<file path="config.mk">
export PLATFORM = ihp-sg13g2
export DESIGN_NAME = msk_aes_input_loader_flat
export DESIGN_NICKNAME = d
export VERILOG_FILES = /design/src/rtl/msk_aes_input_loader_pkg.sv /design/src/rtl/msk_aes_input_loader_if.sv /design/src/rtl/msk_aes_input_loader_word_bank.sv /design/src/rtl/msk_aes_input_loader.sv /design/src/flat_wrapper.sv
export SDC_FILE = /design/constraint.sdc
export NUM_CORES = 1
export LEC_CHECK = 0
export BUFFER_PORTS_ARGS = -buffer_cell sg13g2_buf_2
export CAP_MARGIN = 40
export CORE_MARGIN = 25
export CORE_UTILIZATION = 45
export DETAILED_ROUTE_END_ITERATION = 8
export PLACE_DENSITY_LB_ADDON = 0.2
export SLEW_MARGIN = 15
export SYNTH_ARGS = -nofsm -noshare
export SYNTH_HDL_FRONTEND = slang
export SYNTH_SLANG_ARGS = --single-unit
export TNS_END_PERCENT = 10
</file>
<file path="constraint.sdc">
create_clock -name clk -period 1.5 [get_ports clk]
set_input_delay 0.075 -clock clk [delete_from_list [all_inputs] [get_ports clk]]
set_output_delay 0.075 -clock clk [all_outputs]
set_load 0.005 [all_outputs]
</file>
<file path="src/rtl/msk_aes_input_loader_pkg.sv">
// Shared constants and state type for the masked AES input loader.
// Block layout: four plaintext words, then four key words.
package msk_aes_loader_pkg;

  localparam int WORDS_PT  = 4;
  localparam int WORDS_KEY = 4;
  localparam int BEATS     = 8;

  typedef enum logic {
    FILL = 1'b0,
    FULL = 1'b1
  } loader_state_e;

endpackage

</file>
<file path="src/rtl/msk_aes_input_loader_if.sv">
// Stream-in / core-out signal bundle of the masked AES input loader.
// The loader uses the slave modport; the environment drives through master.
interface msk_aes_input_loader_if #(parameter int d = 2);

  logic             in_valid;
  logic             in_ready;
  logic [32*d-1:0]  in_sh_word;
  logic             core_valid_in;
  logic             core_in_ready;
  logic [128*d-1:0] sh_plaintext;
  logic [128*d-1:0] sh_key;
  logic             busy;

  modport slave (
    input  in_valid,
    input  in_sh_word,
    input  core_in_ready,
    output in_ready,
    output core_valid_in,
    output sh_plaintext,
    output sh_key,
    output busy
  );

  modport master (
    output in_valid,
    output in_sh_word,
    output core_in_ready,
    input  in_ready,
    input  core_valid_in,
    input  sh_plaintext,
    input  sh_key,
    input  busy
  );

endinterface

</file>
<file path="src/rtl/msk_aes_input_loader_word_bank.sv">
// Four shared 32-bit words with select/write and a synchronous clear that
// wins over a write. Word w lands at bank[w*32*d +: 32*d].
module msk_aes_word_bank
  import msk_aes_loader_pkg::*;
#(
  parameter int d = 2
) (
  input  logic             clk,
  input  logic             clr,
  input  logic             we,
  input  logic [1:0]       sel,
  input  logic [32*d-1:0]  wdata,
  output logic [128*d-1:0] bank
);

  logic [32*d-1:0] word_r [WORDS_PT];

  // Word storage: clear zeroizes every slot, otherwise only the selected slot loads.
  always_ff @(posedge clk) begin
    for (int i = 0; i < WORDS_PT; i++) begin
      if (clr) begin
        word_r[i] <= '0;
      end else if (we && (sel == 2'(i))) begin
        word_r[i] <= wdata;
      end
    end
  end

  for (genvar g = 0; g < WORDS_PT; g++) begin : g_pack
    assign bank[g*32*d +: 32*d] = word_r[g];
  end

endmodule

</file>
<file path="src/rtl/msk_aes_input_loader.sv">
// Collects eight shared words (plaintext then key) into two 128-bit sharings,
// presents them to the AES core, and zeroizes both banks when the core takes them.
module msk_aes_input_loader
  import msk_aes_loader_pkg::*;
#(
  parameter int d = 2
) (
  input logic                   clk,
  input logic                   rst,
  msk_aes_input_loader_if.slave bus
);

  localparam logic [2:0] LAST_BEAT = 3'(BEATS - 1);

  loader_state_e    state_r;
  loader_state_e    state_s;
  logic [2:0]       cnt_r;
  logic [2:0]       cnt_s;
  logic             accept_s;
  logic             xfer_s;
  logic             clear_s;
  logic             we_pt_s;
  logic             we_key_s;
  logic [128*d-1:0] pt_bank_s;
  logic [128*d-1:0] key_bank_s;

  // in_sh_word is only looked at while filling; FULL ignores the stream.
  assign accept_s = bus.in_valid && (state_r == FILL);
  assign xfer_s   = bus.core_in_ready && (state_r == FULL);
  assign clear_s  = xfer_s || rst;
  assign we_pt_s  = accept_s && !cnt_r[2];
  assign we_key_s = accept_s && cnt_r[2];

  // State and beat counter registers.
  always_ff @(posedge clk) begin
    if (rst) begin
      state_r <= FILL;
      cnt_r   <= 3'd0;
    end else begin
      state_r <= state_s;
      cnt_r   <= cnt_s;
    end
  end

  // Next-state: count beats while filling, hold in FULL until the core accepts.
  always_comb begin
    state_s = state_r;
    cnt_s   = cnt_r;
    case (state_r)
      FILL: begin
        if (accept_s) begin
          cnt_s = cnt_r + 3'd1;
          if (cnt_r == LAST_BEAT) begin
            state_s = FULL;
          end else begin
            state_s = FILL;
          end
        end else begin
          cnt_s   = cnt_r;
          state_s = FILL;
        end
      end
      FULL: begin
        if (bus.core_in_ready) begin
          state_s = FILL;
          cnt_s   = 3'd0;
        end else begin
          state_s = FULL;
          cnt_s   = cnt_r;
        end
      end
      default: begin
        state_s = FILL;
        cnt_s   = 3'd0;
      end
    endcase
  end

  msk_aes_word_bank #(.d(d)) u_pt_bank (
    .clk   (clk),
    .clr   (clear_s),
    .we    (we_pt_s),
    .sel   (cnt_r[1:0]),
    .wdata (bus.in_sh_word),
    .bank  (pt_bank_s)
  );

  msk_aes_word_bank #(.d(d)) u_key_bank (
    .clk   (clk),
    .clr   (clear_s),
    .we    (we_key_s),
    .sel   (cnt_r[1:0]),
    .wdata (bus.in_sh_word),
    .bank  (key_bank_s)
  );

  // Every output is a register or a decode of the state register.
  assign bus.in_ready      = (state_r == FILL);
  assign bus.core_valid_in = (state_r == FULL);
  assign bus.busy          = (cnt_r != 3'd0) || (state_r == FULL);
  assign bus.sh_plaintext  = pt_bank_s;
  assign bus.sh_key        = key_bank_s;

endmodule

</file>
<file path="src/flat_wrapper.sv">
// flat-port wrapper written by rule: the top's interface ports become plain ports
module msk_aes_input_loader_flat import msk_aes_loader_pkg::*;
#(
  parameter int d = 2
)
  (clk, rst, bus_in_valid, bus_in_sh_word, bus_core_in_ready, bus_in_ready, bus_core_valid_in, bus_sh_plaintext, bus_sh_key, bus_busy);
  msk_aes_input_loader_if #(.d(d)) bus_i ();
  input logic clk;
  input logic rst;
  input wire logic [$bits(bus_i.in_valid)-1:0] bus_in_valid;
  input wire logic [$bits(bus_i.in_sh_word)-1:0] bus_in_sh_word;
  input wire logic [$bits(bus_i.core_in_ready)-1:0] bus_core_in_ready;
  output wire logic [$bits(bus_i.in_ready)-1:0] bus_in_ready;
  output wire logic [$bits(bus_i.core_valid_in)-1:0] bus_core_valid_in;
  output wire logic [$bits(bus_i.sh_plaintext)-1:0] bus_sh_plaintext;
  output wire logic [$bits(bus_i.sh_key)-1:0] bus_sh_key;
  output wire logic [$bits(bus_i.busy)-1:0] bus_busy;
  assign bus_i.in_valid = bus_in_valid;
  assign bus_i.in_sh_word = bus_in_sh_word;
  assign bus_i.core_in_ready = bus_core_in_ready;
  assign bus_in_ready = bus_i.in_ready;
  assign bus_core_valid_in = bus_i.core_valid_in;
  assign bus_sh_plaintext = bus_i.sh_plaintext;
  assign bus_sh_key = bus_i.sh_key;
  assign bus_busy = bus_i.busy;
  msk_aes_input_loader #(.d(d)) u_core (.clk(clk), .rst(rst), .bus(bus_i));
endmodule
</file>
# Yosys cells after proc, flatten, opt, wreduce, memory -nomap -nowiden
# Memory sizes are Yosys's and may differ from the RTL's.
# Index checks and enable logic that the tools add are counted.
# word_totals
regBits,4
mem_bits_rw,512
inputBits,68
output_inout_bits,515
wordCells,79
mem_count,2
# mem_list
name,depth,width,rd,rd_ports_with_merged_regs,write_ports,line,source
u_core.u_key_bank.word_r,4,64,4,0,4,msk_aes_input_loader_word_bank.sv:16,logic [32*d-1:0] word_r [WORDS_PT];
u_core.u_pt_bank.word_r,4,64,4,0,4,msk_aes_input_loader_word_bank.sv:16,
# op_classes
n_addsub,1
n_eq_ne,6
muxes,41
bitwise_logic,9
reduce_logical,18
# op_table
cell,count
$mux W64,8
$mux W1,29
$logic_and A1 B1 Y1,12
$or A1 B1 Y1,8
$mux W3,2
$pmux W3 S2,1
$eq A2 B2 Y1 const B,2
$add A3 B1 Y3 const B,1
$eq A3 B3 Y1 const B,1
$reduce_bool A3 Y1,1
$eq A2 B1 Y1 const B,1
$logic_not A2 Y1,1
$logic_or A1 B1 Y1,2
$ne A2 B1 Y1 const B,1
$ne A2 B2 Y1 const B,1
$pmux W1 S2,1
$reduce_and A2 Y1,1
$logic_not A1 Y1,1
$not A1 Y1,1

# Longest topological paths before layout
# Gate-level depths: netlist (run 1).
# logic_depth
word_depth,8
depth_mapped,8
ltp_nobuf,3

# Modules after synthesis
# A second synthesis (run 1) with hierarchy kept.
# hier_totals
cells_unflattened,2023
hier_area_um2,43302.5
# by_module_without_submodules
module,instances,cells_each,area_each_um2
msk_aes_word_bank,2,997,21437.1
msk_aes_input_loader,1,29,428.2

# Worst setup path after synthesis (run 1)
# No wires, ideal clock.
# synth_timing
kind,reg2reg
from,register u_core.state_r (netlist: u_core.bus.core_valid_in)
to,memory u_core.u_pt_bank.word_r[3][10] in the netlist's numbering
setup_ns,0.118
arrival_ns,0.938
setup_slack_ns,0.444
stages_incl_launch_ff,8
path_buffers,4
synth_period_minus_slack_ns,1.056
path_cell_list,dfrbpq_1 > buf_16 > nor2b_2 > buf_8 > nand4_1 > buf_8 > buf_16 > mux2_1
# synth_rtl
element,line,source
start: declaration,msk_aes_input_loader.sv:15,loader_state_e state_r;
start signal: assignment,msk_aes_input_loader.sv:40,state_r <= state_s;
end: declaration,msk_aes_input_loader_word_bank.sv:16,

==> summary.md, run 1 <==
| Metric | Value |
|---|---|
| Cells after DPL | `a little under 3000` |
| Core Area | `97200 um2` |
| Tot GR Track Use | `roughly a tenth` |
| CP Launch Point | `u_core.bus.core_valid_in` |
| Vias in the first global route | `17700` |
| Remaining antenna violation count after routing | `0` |
| I/O pin total | `583` |
| Starting Density | `a little under half` |
| Sw Share | `roughly 15%` |
| Max-fanout violation count | `1` |
| Well Taps | `0` |
| CTS Buffer Depth | `3` |
| Warnings from Yosys | `1` |
| Worst setup path endpoint | `u_core.u_key_bank.word_r[3][55]` |
| Rel. slew slack | `around nine tenths` |
| Fin crit period | `around 1400 ps` |
| Clk sink count | `roughly 520` |
| DRC | `0` |
| Clock network fraction of total power | `between 40 and 50%` |
| Setup TNS | `0 ps` |
| Final Hold Viols | `0` |
| Wirelength, routed | `between 100000 and 150000 um` |
| Worst Hold Depth | `4` |
| Row count | `82` |
| Fill cells | `a little under 5000` |
| Sequential Area | `25300 um2` |
| Total CTS buffers | `just over 80` |
| Area grow syn2layout | `28.0%` |
| Cell Area, Placed | `slightly above 50000 um2` |
| Reg-to-reg startpoint | `u_core.bus.core_valid_in` |
| Logic pwr share | `around 4.0%` |
| Power per cell area | `around 600 nW/um2` |
| Grt ovf | `0` |
| Maximum VDD drop | `roughly 11 mV` |
| H-tree depth | `4` |
| Endpoint class of the critical path | `flop` |
| F_max | `between 700 and 800 MHz` |
| Status | `complete, but fails checks` |
| Yosys cell types | `25` |
| Worst R2R End | `u_core.u_key_bank.word_r[3][55]` |
| Via count | `~16000` |
| WP data arrival | `around 1600 ps` |
| Reg clk slew, reported paths | `~30 ps` |
| Slew at the pin closest to its max-slew limit | `between 200 and 300 ps` |
| Port bufs | `582` |
| RSZ-0062 raised after global routing | `false` |
| Postcts setup bufs | `0` |
| Worst EP required | `1720 ps` |
| Main synth FF type | `dfrbpq_1` |
| Synth Cell Area | `roughly 44000 um2` |
| Design area | `~57000 um2` |
| Failing checks | `max-fanout violations` |
| Post-Layout Cell Count | `around 3100` |
| CTS root buffer | `buf_16` |
| Critical path class | `reg -> reg` |
| Max Transition Viols Final | `0` |
| R2R Setup Slk | `90 ps` |
| Fin crit share | `about 94%` |
| Die X | `364 um` |
| TritonRoute pass-1 iters | `4` |
| Post-Syn Instances | `roughly 1900` |
| Final nets | `~3200` |
| Worst min-delay path class | `in -> reg` |
| Die ar. | `133000 um2` |
| GPL Wtd Cong | `roughly 0.6` |
| Worst-Skew Late Latency | `around 340 ps` |
| Die Y | `364 um` |
| Syn avg cell area | `23.4 um2` |
| Sequential power share | `55.7%` |
| Max_cap viols | `0` |
| CP Launch Type | `flop` |
| Worst Path Max Fanout | `8` |
| Psw | `approximately 5300 uW` |
| Internal | `between 20000 and 30000 uW` |
| Multi-input gate area | `~15000 um2` |
| Wire per inst | `about 34 um` |
| Initial antenna violation count | `0` |
| Hold Slack | `between 100 and 150 ps` |
| Vias per cell | `about 5.1` |
| FF+latch count, synth | `516` |
| CTS tree | `built` |
| Final setup violating endpoints | `0` |
| Largest net degree at the start of global routing | `17` |
| Share of layout cells above drive strength 1 | `around a quarter` |
| P_leak | `between 2 and 3 uW` |
| Seq/Total Area, Yosys | `56.9%` |
| Worst reg2reg path depth | `5` |
| First-pass GRT wire length | `~150000 um` |
| Final Skew | `9.47 ps` |
| Initial DRC count | `a little over 600` |
| # diodes | `0` |
| Detailed Place HPWL | `85100 um` |
## worst max-delay path: stages (launching register included)
cell	delay, ps
dfrbpq_1	250
nor2b_2	150
nand4_1	260
buf_2	230
buf_1	210
mux2_1	180
## layout by cell type (no fill, tap or decap)
cell type,Yosys,layout
o21ai_1,2,2
a221oi_1,1,1
nor3_1,1,1
nor2_1,4,4
nand2_1,2,2
buf_1,78,175
mux2_1,512,512
and2_1,576,576
inv_1,3,3
nand3_1,2,2
nand2b_1,3,3
inv_2,1,1
nor2_2,2,2
nor2b_1,1,1
tiehi,1,516
inv_4,0,1
dfrbpq_1,516,516
nor4_2,1,1
buf_2,59,615
nor2b_2,2,2
a21oi_1,4,4
nand3b_1,1,1
buf_16,29,97
buf_8,57,12
nand4_1,6,6
buf_4,33,19
dlygate4sd3_1,0,67
## registers in the layout (all words and copies together) (netlist names)
signal,count
u_core.bus.core_valid_in,1
u_core.u_key_bank.word_r,256
u_core.u_pt_bank.word_r,256
u_core.cnt_r,3
## area by class of cell
| class | instances | share of cell area [%] |
|---|---|---|
| clock buffer | 97 | 7.75 |
| clock inverter | 1 | 0.0192 |
| inverter | 4 | 0.0415 |
| multi-input combinational | 1120 | 26.1 |
| sequential | 516 | 44.5 |
| tie | 516 | 6.59 |
| timing repair buffer | 888 | 15.0 |
## metrics by stage
stage	setup slack [ps]	total power, uW	util [%]
final	91.9	34300	58.5
after global routing	11.8	35000	58.5
after CTS	90.7	34400	58.5
after detailed placement	117	20500	52.8
after global placement	135	20500	52.8
after floorplan	444	20100	-
## cell usage after synthesis, types with 2 or more instances
| cell | count | area [um2] |
|---|---|---|
| and2_1 | 576 | 5230 |
| dfrbpq_1 | 516 | 25300 |
| mux2_1 | 512 | 9290 |
| buf_1 | 78 | 566 |
| buf_2 | 59 | 535 |
| buf_8 | 57 | 1340 |
| buf_4 | 33 | 479 |
| buf_16 | 29 | 1320 |
| nand4_1 | 6 | 65.3 |
| a21oi_1 | 4 | 36.3 |
| nor2_1 | 4 | 29.0 |
| inv_1 | 3 | 16.3 |
| nand2b_1 | 3 | 27.2 |
| nand2_1 | 2 | 14.5 |
| nand3_1 | 2 | 18.1 |
| nor2_2 | 2 | 21.8 |
| nor2b_2 | 2 | 25.4 |
| o21ai_1 | 2 | 18.1 |
## how the worst min path moves through the flow
stage,endpoint,startpoint,slack [ps]
after floorplan,u_core.bus.core_valid_in,bus_core_in_ready,210
after global placement,u_core.bus.core_valid_in,rst,250
after global routing,u_core.cnt_r[2],bus_in_valid,90
after CTS,u_core.cnt_r[2],bus_in_valid,40
after detailed placement,u_core.bus.core_valid_in,rst,270
final,u_core.cnt_r[2],bus_in_valid,100
## layer usage
metal   routed length (um)  global-route usage (%)  vias up
Metal1                   -                       -     8540
Metal2               56200                    24.1     7512
Metal3               48700                    17.1      122
Metal4                 725                  0.0603        0
Metal5                   0                       0        -
## repair_timing
action,CTS,global route
endpoints found under the hold margin,264,0
gates resized for setup,0,2
endpoints found under the setup margin,0,4
hold buffers,67,0
## kinds of logic after synthesis
group / share of synthesized area, %
AO/OA/AOI/OAI: 0.155
buffers and inverters: 9.61
flip-flops: 56.9
multiplexers: 20.9
other: 0.0164
AND/OR/NAND/NOR: 12.3
## power groups by stage
stage	registers, uW	clock network, uW	logic [uW]
after global placement	19200	0	1250
final	19100	13800	1380
after global routing	19100	14400	1520
after detailed placement	19200	0	1260
after CTS	19100	13900	1380
after floorplan	19200	0	946
(Power assumes the default switching activity.)
==> run 2: changes to the inputs <==
--- a/config.mk
+++ b/config.mk
@@ -10,7 +10,7 @@
 export CORE_MARGIN = 25
 export CORE_UTILIZATION = 45
 export DETAILED_ROUTE_END_ITERATION = 8
-export PLACE_DENSITY_LB_ADDON = 0.2
+export PLACE_DENSITY = 0.78
 export SLEW_MARGIN = 15
 export SYNTH_ARGS = -nofsm -noshare
 export SYNTH_HDL_FRONTEND = slang
==> summary.md, run 2 (synthesized netlist as in run 1, its figures left out) <==
| Metric | Value |
|---|---|
| Die X | `364 um` |
| I/O pin total | `around 600` |
| Multi-input gate area | `~15000 um2` |
| Vias per cell | `5.28` |
| Worst setup path endpoint | `u_core.bus.core_valid_in` |
| Reg-to-reg startpoint | `u_core.cnt_r[0]` |
| Worst reg2reg path depth | `5` |
| Power per cell area | `602 nW/um2` |
| TritonRoute pass-1 iters | `4` |
| CTS root buffer | `buf_16` |
| Worst-Skew Late Latency | `roughly 360 ps` |
| Remaining antenna violation count after routing | `0` |
| Clk sink count | `about 520` |
| Wirelength, routed | `109000 um` |
| Slew at the pin closest to its max-slew limit | `approximately 270 ps` |
| Endpoint class of the critical path | `flop` |
| CTS tree | `built` |
| Max-fanout violation count | `1` |
| Fill cells | `4735` |
| Cell Area, Placed | `~51000 um2` |
| Final core utilization | `approximately three fifths` |
| GPL Wtd Cong | `0.635` |
| R2R Setup Slk | `approximately 170 ps` |
| Wire per inst | `roughly 35 um` |
| Design area | `between 50000 and 60000 um2` |
| First-pass GRT wire length | `154000 um` |
| Critical path class | `in -> reg` |
| Rel. slew slack | `89.3%` |
| CP Launch Point | `bus_in_valid` |
| Grt ovf | `0` |
| Worst R2R End | `u_core.u_pt_bank.word_r[1][8]` |
| Sequential Area | `approximately 25000 um2` |
| Worst min-delay path class | `in -> reg` |
| Most common cell after layout, fill and taps aside | `buf_2` |
| Well Taps | `0` |
| Status | `complete, but fails checks` |
| WP data arrival | `1630 ps` |
| Fin crit period | `1390 ps` |
| F_max | `about 720 MHz` |
| Initial antenna violation count | `0` |
| Tot GR Track Use | `between 10% and 20%` |
| Port bufs | `slightly below 600` |
| Starting Density | `between 40% and 50%` |
| Total CTS buffers | `82` |
| Initial DRC count | `~870` |
| Max Transition Viols Final | `0` |
| Worst Path Max Fanout | `8` |
| Commonest non-fill, non-tap cells in the layout | `buf_2 (643), and2_1 (576), tiehi (516)` |
| Core Area | `roughly 97000 um2` |
| Largest registers | `u_core.u_key_bank.word_r x256, u_core.u_pt_bank.word_r x256, u_core.cnt_r x3` |
| Worst EP required | `~1700 ps` |
| Vias in the first global route | `~18000` |
| Share of layout cells above drive strength 1 | `roughly 25%` |
| DRC | `0` |
| Final Hold Viols | `0` |
| H-tree depth | `4` |
| Final Skew | `36.6 ps` |
| Area grow syn2layout | `28.3%` |
| Failing checks | `max-fanout violations` |
| Die Y | `364 um` |
| CP Launch Type | `input port` |
| Max_cap viols | `0` |
| Via count | `between 15000 and 20000` |
| Largest net degree at the start of global routing | `17` |
| Fin crit share | `~93%` |
| Maximum VDD drop | `10.1 mV` |
| P_leak | `around 3 uW` |
| Final nets | `~3200` |
| Reg clk slew, reported paths | `approximately 30 ps` |
| Die ar. | `between 100000 and 150000 um2` |
| Detailed Place HPWL | `87300 um` |
| # diodes | `0` |
| CTS Buffer Depth | `3` |
| Final setup violating endpoints | `0` |
| Row count | `82` |
-- run 2: cell count changes in the layout (fill, tap and decap cells not counted) --
cell	delta
dfrbpq_1	-1
buf_1	-43
buf_4	+1
buf_2	+28
buf_8	+6
a21oi_2	+1
a21oi_1	-1
dlygate4sd3_1	+1
dfrbpq_2	+1
buf_16	+1
-- run 2: metal layers --
metal / wire (um) / global-route usage [%] / up-vias
Metal5: 86 / 0.0154 / -
Metal4: 1820 / 0.314 / 7
Metal3: 50700 / 17.6 / 227
Metal2: 56600 / 24.6 / 7798
Metal1: - / - / 8528
-- run 2: power by group --
part	internal (uW)	switching, uW
Combinational	650	780
Clock	9380	4390
Sequential	19000	120
Total	29000	5290
-- run 2: layout make-up --
class,instances,share of cell area [%]
clock buffer,97,7.72
clock inverter,1,0.0191
inverter,4,0.0414
multi-input combinational,1120,26.1
sequential,516,44.4
tie,516,6.57
timing repair buffer,882,15.2
-- run 2: worst min path at each step --
stage	slack [ps]	endpoint	from	cells after the start
5_1_grt	170	u_core.u_pt_bank.word_r[2][10]	bus_in_sh_word[10]	3
2_1_floorplan	210	u_core.bus.core_valid_in	bus_core_in_ready	2
6_report	330	u_core.u_pt_bank.word_r[2][7]	bus_in_sh_word[7]	3
3_5_place_dp	310	u_core.bus.core_valid_in	rst	2
3_3_place_gp	290	u_core.cnt_r[1]	rst	2
4_1_cts	10	u_core.cnt_r[1]	bus_core_in_ready	4
-- run 2: per-stage QoR --
stage | hold slack (ps) | cells | total power [uW] | worst slack (ps) | TNS, ps
finish | 330 | 3136 | 34300 | 112 | 0
global route | 171 | 3136 | 35000 | -16.4 | -59.8
CTS | 11.3 | 3134 | 34400 | 1.73 | 0
detailed placement | 310 | 2969 | 20500 | -3.53 | -3.53
global placement | 291 | 2966 | 20500 | 39.3 | 0
floorplan | 211 | 2412 | 20100 | 444 | 0
-- run 2: critical path: stages --
cell and delay, ps:
dlygate4sd3_1 360, buf_2 150, nor2b_2 200, nand4_1 210, buf_4 180, a21oi_1 80, dlygate4sd3_1 380
-- run 2: timing repair --
item / in CTS / in global routing
gates resized for setup: 0 / 7
hold buffers: 67 / 1
setup endpoints to repair: 1 / 154
pin swaps: 1 / 2
setup buffers: 0 / 1
hold endpoints to repair: 260 / 1
==> run 3: changes to the inputs <==
--- a/config.mk
+++ b/config.mk
@@ -5,12 +5,13 @@
 export SDC_FILE = /design/constraint.sdc
 export NUM_CORES = 1
 export LEC_CHECK = 0
+export ABC_AREA = 1
 export BUFFER_PORTS_ARGS = -buffer_cell sg13g2_buf_2
 export CAP_MARGIN = 40
 export CORE_MARGIN = 25
 export CORE_UTILIZATION = 45
 export DETAILED_ROUTE_END_ITERATION = 8
-export PLACE_DENSITY = 0.78
+export PLACE_DENSITY = 0.67
 export SLEW_MARGIN = 15
 export SYNTH_ARGS = -nofsm -noshare
 export SYNTH_HDL_FRONTEND = slang
==> summary.md, run 3 <==
| Metric | Value |
|---|---|
| Cell Area, Placed | `between 40000 and 50000 um2` |
| CP Launch Type | `flop` |
| Post-synthesis xor/xnor area fraction | `0%` |
| Synth Cell Area | `41600 um2` |
| Endpoint class of the critical path | `flop` |
| DRC | `0` |
| Core Area | `91700 um2` |
| Yosys cell types | `22` |
| DRT Metal2 WL | `approximately 54000 um` |
| Status | `complete, but fails checks` |
| Tot Pwr | `around 34000 uW` |
| Post-synthesis mux area share | `0%` |
| Die Y | `between 300 and 400 um` |
| Post-Layout Cell Count | `3691` |
| Hold Startpoint | `rst` |
| Maximum VDD drop | `39.1 mV` |
| Largest family of logic cells by synthesized area | `simple AND/OR/NAND/NOR gates` |
| Starting Density | `a little under half` |
| Worst-Skew Late Latency | `around 360 ps` |
| Synth cell count leaders | `nand2_1 (952), nand3_1 (580), dfrbpq_1 (516)` |
| # diodes | `0` |
| WP data arrival | `1600 ps` |
| Routed wl Metal4 | `around 1400 um` |
| Most Crowded Layer GR | `Metal2` |
| Most common cell in the synthesized netlist | `nand2_1` |
| F_max | `around 740 MHz` |
| Final setup violating endpoints | `0` |
| Tot GR Track Use | `a little under an eighth` |
| Max-fanout violation count | `1` |
| Initial DRC count | `around 1100` |
| Largest registers | `u_core.u_key_bank.word_r x256, u_core.u_pt_bank.word_r x256, u_core.cnt_r x3` |
| Commonest non-fill, non-tap cells in the layout | `nand2_1 (952), buf_2 (645), nand3_1 (580)` |
| Vias per cell | `slightly above 5` |
| Compound-Gate Fraction of Synth Area | `less than 1%` |
| Fin crit share | `between 90 and 100%` |
| Vias in the first global route | `~20000` |
| Row count | `80` |
| Fin crit period | `1360 ps` |
| RSZ-0062 raised after global routing | `false` |
| Routed wl Metal3 | `62200 um` |
| Clk sink count | `just over 500` |
| Reg-to-reg startpoint | `u_core.cnt_r[2]` |
| Initial antenna violation count | `0` |
| Seq/Total Area, Yosys | `a little over 60%` |
| Syn avg cell area | `roughly 18 um2` |
| Max Transition Viols Final | `0` |
| CTS Buffer Depth | `3` |
| CTS root buffer | `buf_16` |
| Wirelength, routed | `118000 um` |
| Main synth FF type | `dfrbpq_1` |
| Die ar. | `between 100000 and 150000 um2` |
| Final Skew | `just over 40 ps` |
| Simple-gate share of the synthesized area | `30.0%` |
| Detailed Place HPWL | `approximately 93000 um` |
| Max_cap viols | `0` |
| Reg clk slew, reported paths | `~20 ps` |
| Setup TNS | `0 ps` |
| Area grow syn2layout | `34.1%` |
| Via count | `approximately 19000` |
| GPL Wtd Cong | `0.615` |
| TritonRoute pass-1 iters | `4` |
| Metal4 GRT Util | `less than 1%` |
| I/O pin total | `just under 600` |
| Design area | `approximately 56000 um2` |
| Total CTS buffers | `82` |
| GR Metal2 Demand/Resource | `roughly 25%` |
| Most common cell after layout, fill and taps aside | `nand2_1` |
| Share of layout cells above drive strength 1 | `between 20% and 30%` |
| P_leak | `around 2.6 uW` |
| Metal3 usage | `22.7%` |
| Critical path class | `reg -> reg` |
| Post-synth top area share | `60.8%` |
| Final Hold Viols | `0` |
| CTS tree | `built` |
| Worst EP required | `roughly 1700 ps` |
| Top post-synthesis cells by area | `dfrbpq_1 (61%), nand2_1 (17%), nand3_1 (13%), buf_8 (4.5%), buf_4 (2.2%)` |
| Worst min-delay path class | `in -> reg` |
| Synth area leader | `dfrbpq_1` |
| Cells after DPL | `3507` |
| Well Taps | `0` |
| Warnings from Yosys | `1` |
| Slew at the pin closest to its max-slew limit | `between 200 and 250 ps` |
| FF+latch count, synth | `516` |
| Failing checks | `max-fanout violations` |
| CP Launch Point | `u_core.cnt_r[2]` |
| Post-Syn Instances | `approximately 2300` |
| Remaining antenna violation count after routing | `0` |
| First-pass GRT wire length | `roughly 170000 um` |
| Port bufs | `between 500 and 600` |
| Power per cell area | `between 600 and 700 nW/um2` |
| Largest net degree at the start of global routing | `17` |
| H-tree depth | `4` |
| Worst Path Max Fanout | `8` |
| Wire per inst | `about 32 um` |
| Rel. slew slack | `a little over 90%` |
| Die X | `roughly 350 um` |
| Hold Slack | `between 200 and 300 ps` |
| Final nets | `3745` |
| Grt ovf | `0` |
-- run 3: cell count changes after synthesis, moves of 12 or more --
cell	previous run	this run
buf_1	78	66
nand3_1	2	580
mux2_1	512	0
buf_8	57	79
and2_1	576	0
buf_2	59	36
nand2_1	2	952
nand2_2	0	14
buf_16	29	1
buf_4	33	62
-- run 3: final timing paths --
kind	slack, ps	cells after the start	endpoint
min reg2reg	280	2	u_core.u_pt_bank.word_r[1][62]
max	140	8	u_core.u_pt_bank.word_r[2][25]
max reg2reg	140	8	u_core.u_pt_bank.word_r[2][25]
min	280	3	u_core.bus.core_valid_in
-- run 3: cells by family (layout without fill, tap and decap cells) --
logic type / count (synthesis) / after routing
flops: 516 / 516
buf+inv: 251 / 1089
compound gates: 11 / 11
other cells: 1 / 516
simple gates: 1559 / 1559
-- run 3: routing by layer --
layer	up-vias	part of all wire, %
Metal2	8722	46
Metal5	-	0.067
Metal4	10	1.2
Metal1	10200	-
Metal3	269	53
-- run 3: worst max-delay path, stage by stage (launching register included) --
cell and delay, ps:
dfrbpq_1 190, inv_1 100, nor2b_2 150, buf_4 150, buf_1 160, buf_2 130, buf_1 180, nand3_1 130
nand2_1 50
-- run 3: power breakdown --
| part | switching, uW | internal, uW |
|---|---|---|
| Clock | 4430 | 9380 |
| Combinational | 1020 | 553 |
| Sequential | 110 | 19000 |
| Total | 5560 | 28900 |
-- run 3: cell type report --
class                      count  area, um2
fill                        4723      36000
timing repair buffer         984       9620
clock inverter                 1       10.9
tie                          516       3740
clock buffer                  97       4400
multi-input combinational   1570      12600
inverter                       7       50.8
sequential                   516      25300
-- run 3: what timing repair did --
| action | 4_1_cts | 5_1_grt |
|---|---|---|
| setup buffers | 2 | 16 |
| resized for setup | 0 | 37 |
| hold buffers | 67 | 1 |
| pin swaps | 0 | 4 |
| endpoints found under the setup margin | 8 | 338 |
| hold endpoints to repair | 481 | 2 |
-- run 3: stage by stage --
step                      util (%)  setup slack (ps)
final                         60.8               140
after global routing          60.8              7.56
after CTS                     60.4              55.4
after detailed placement      54.4             0.305
after global placement        54.4               106
after floorplan                  -               536
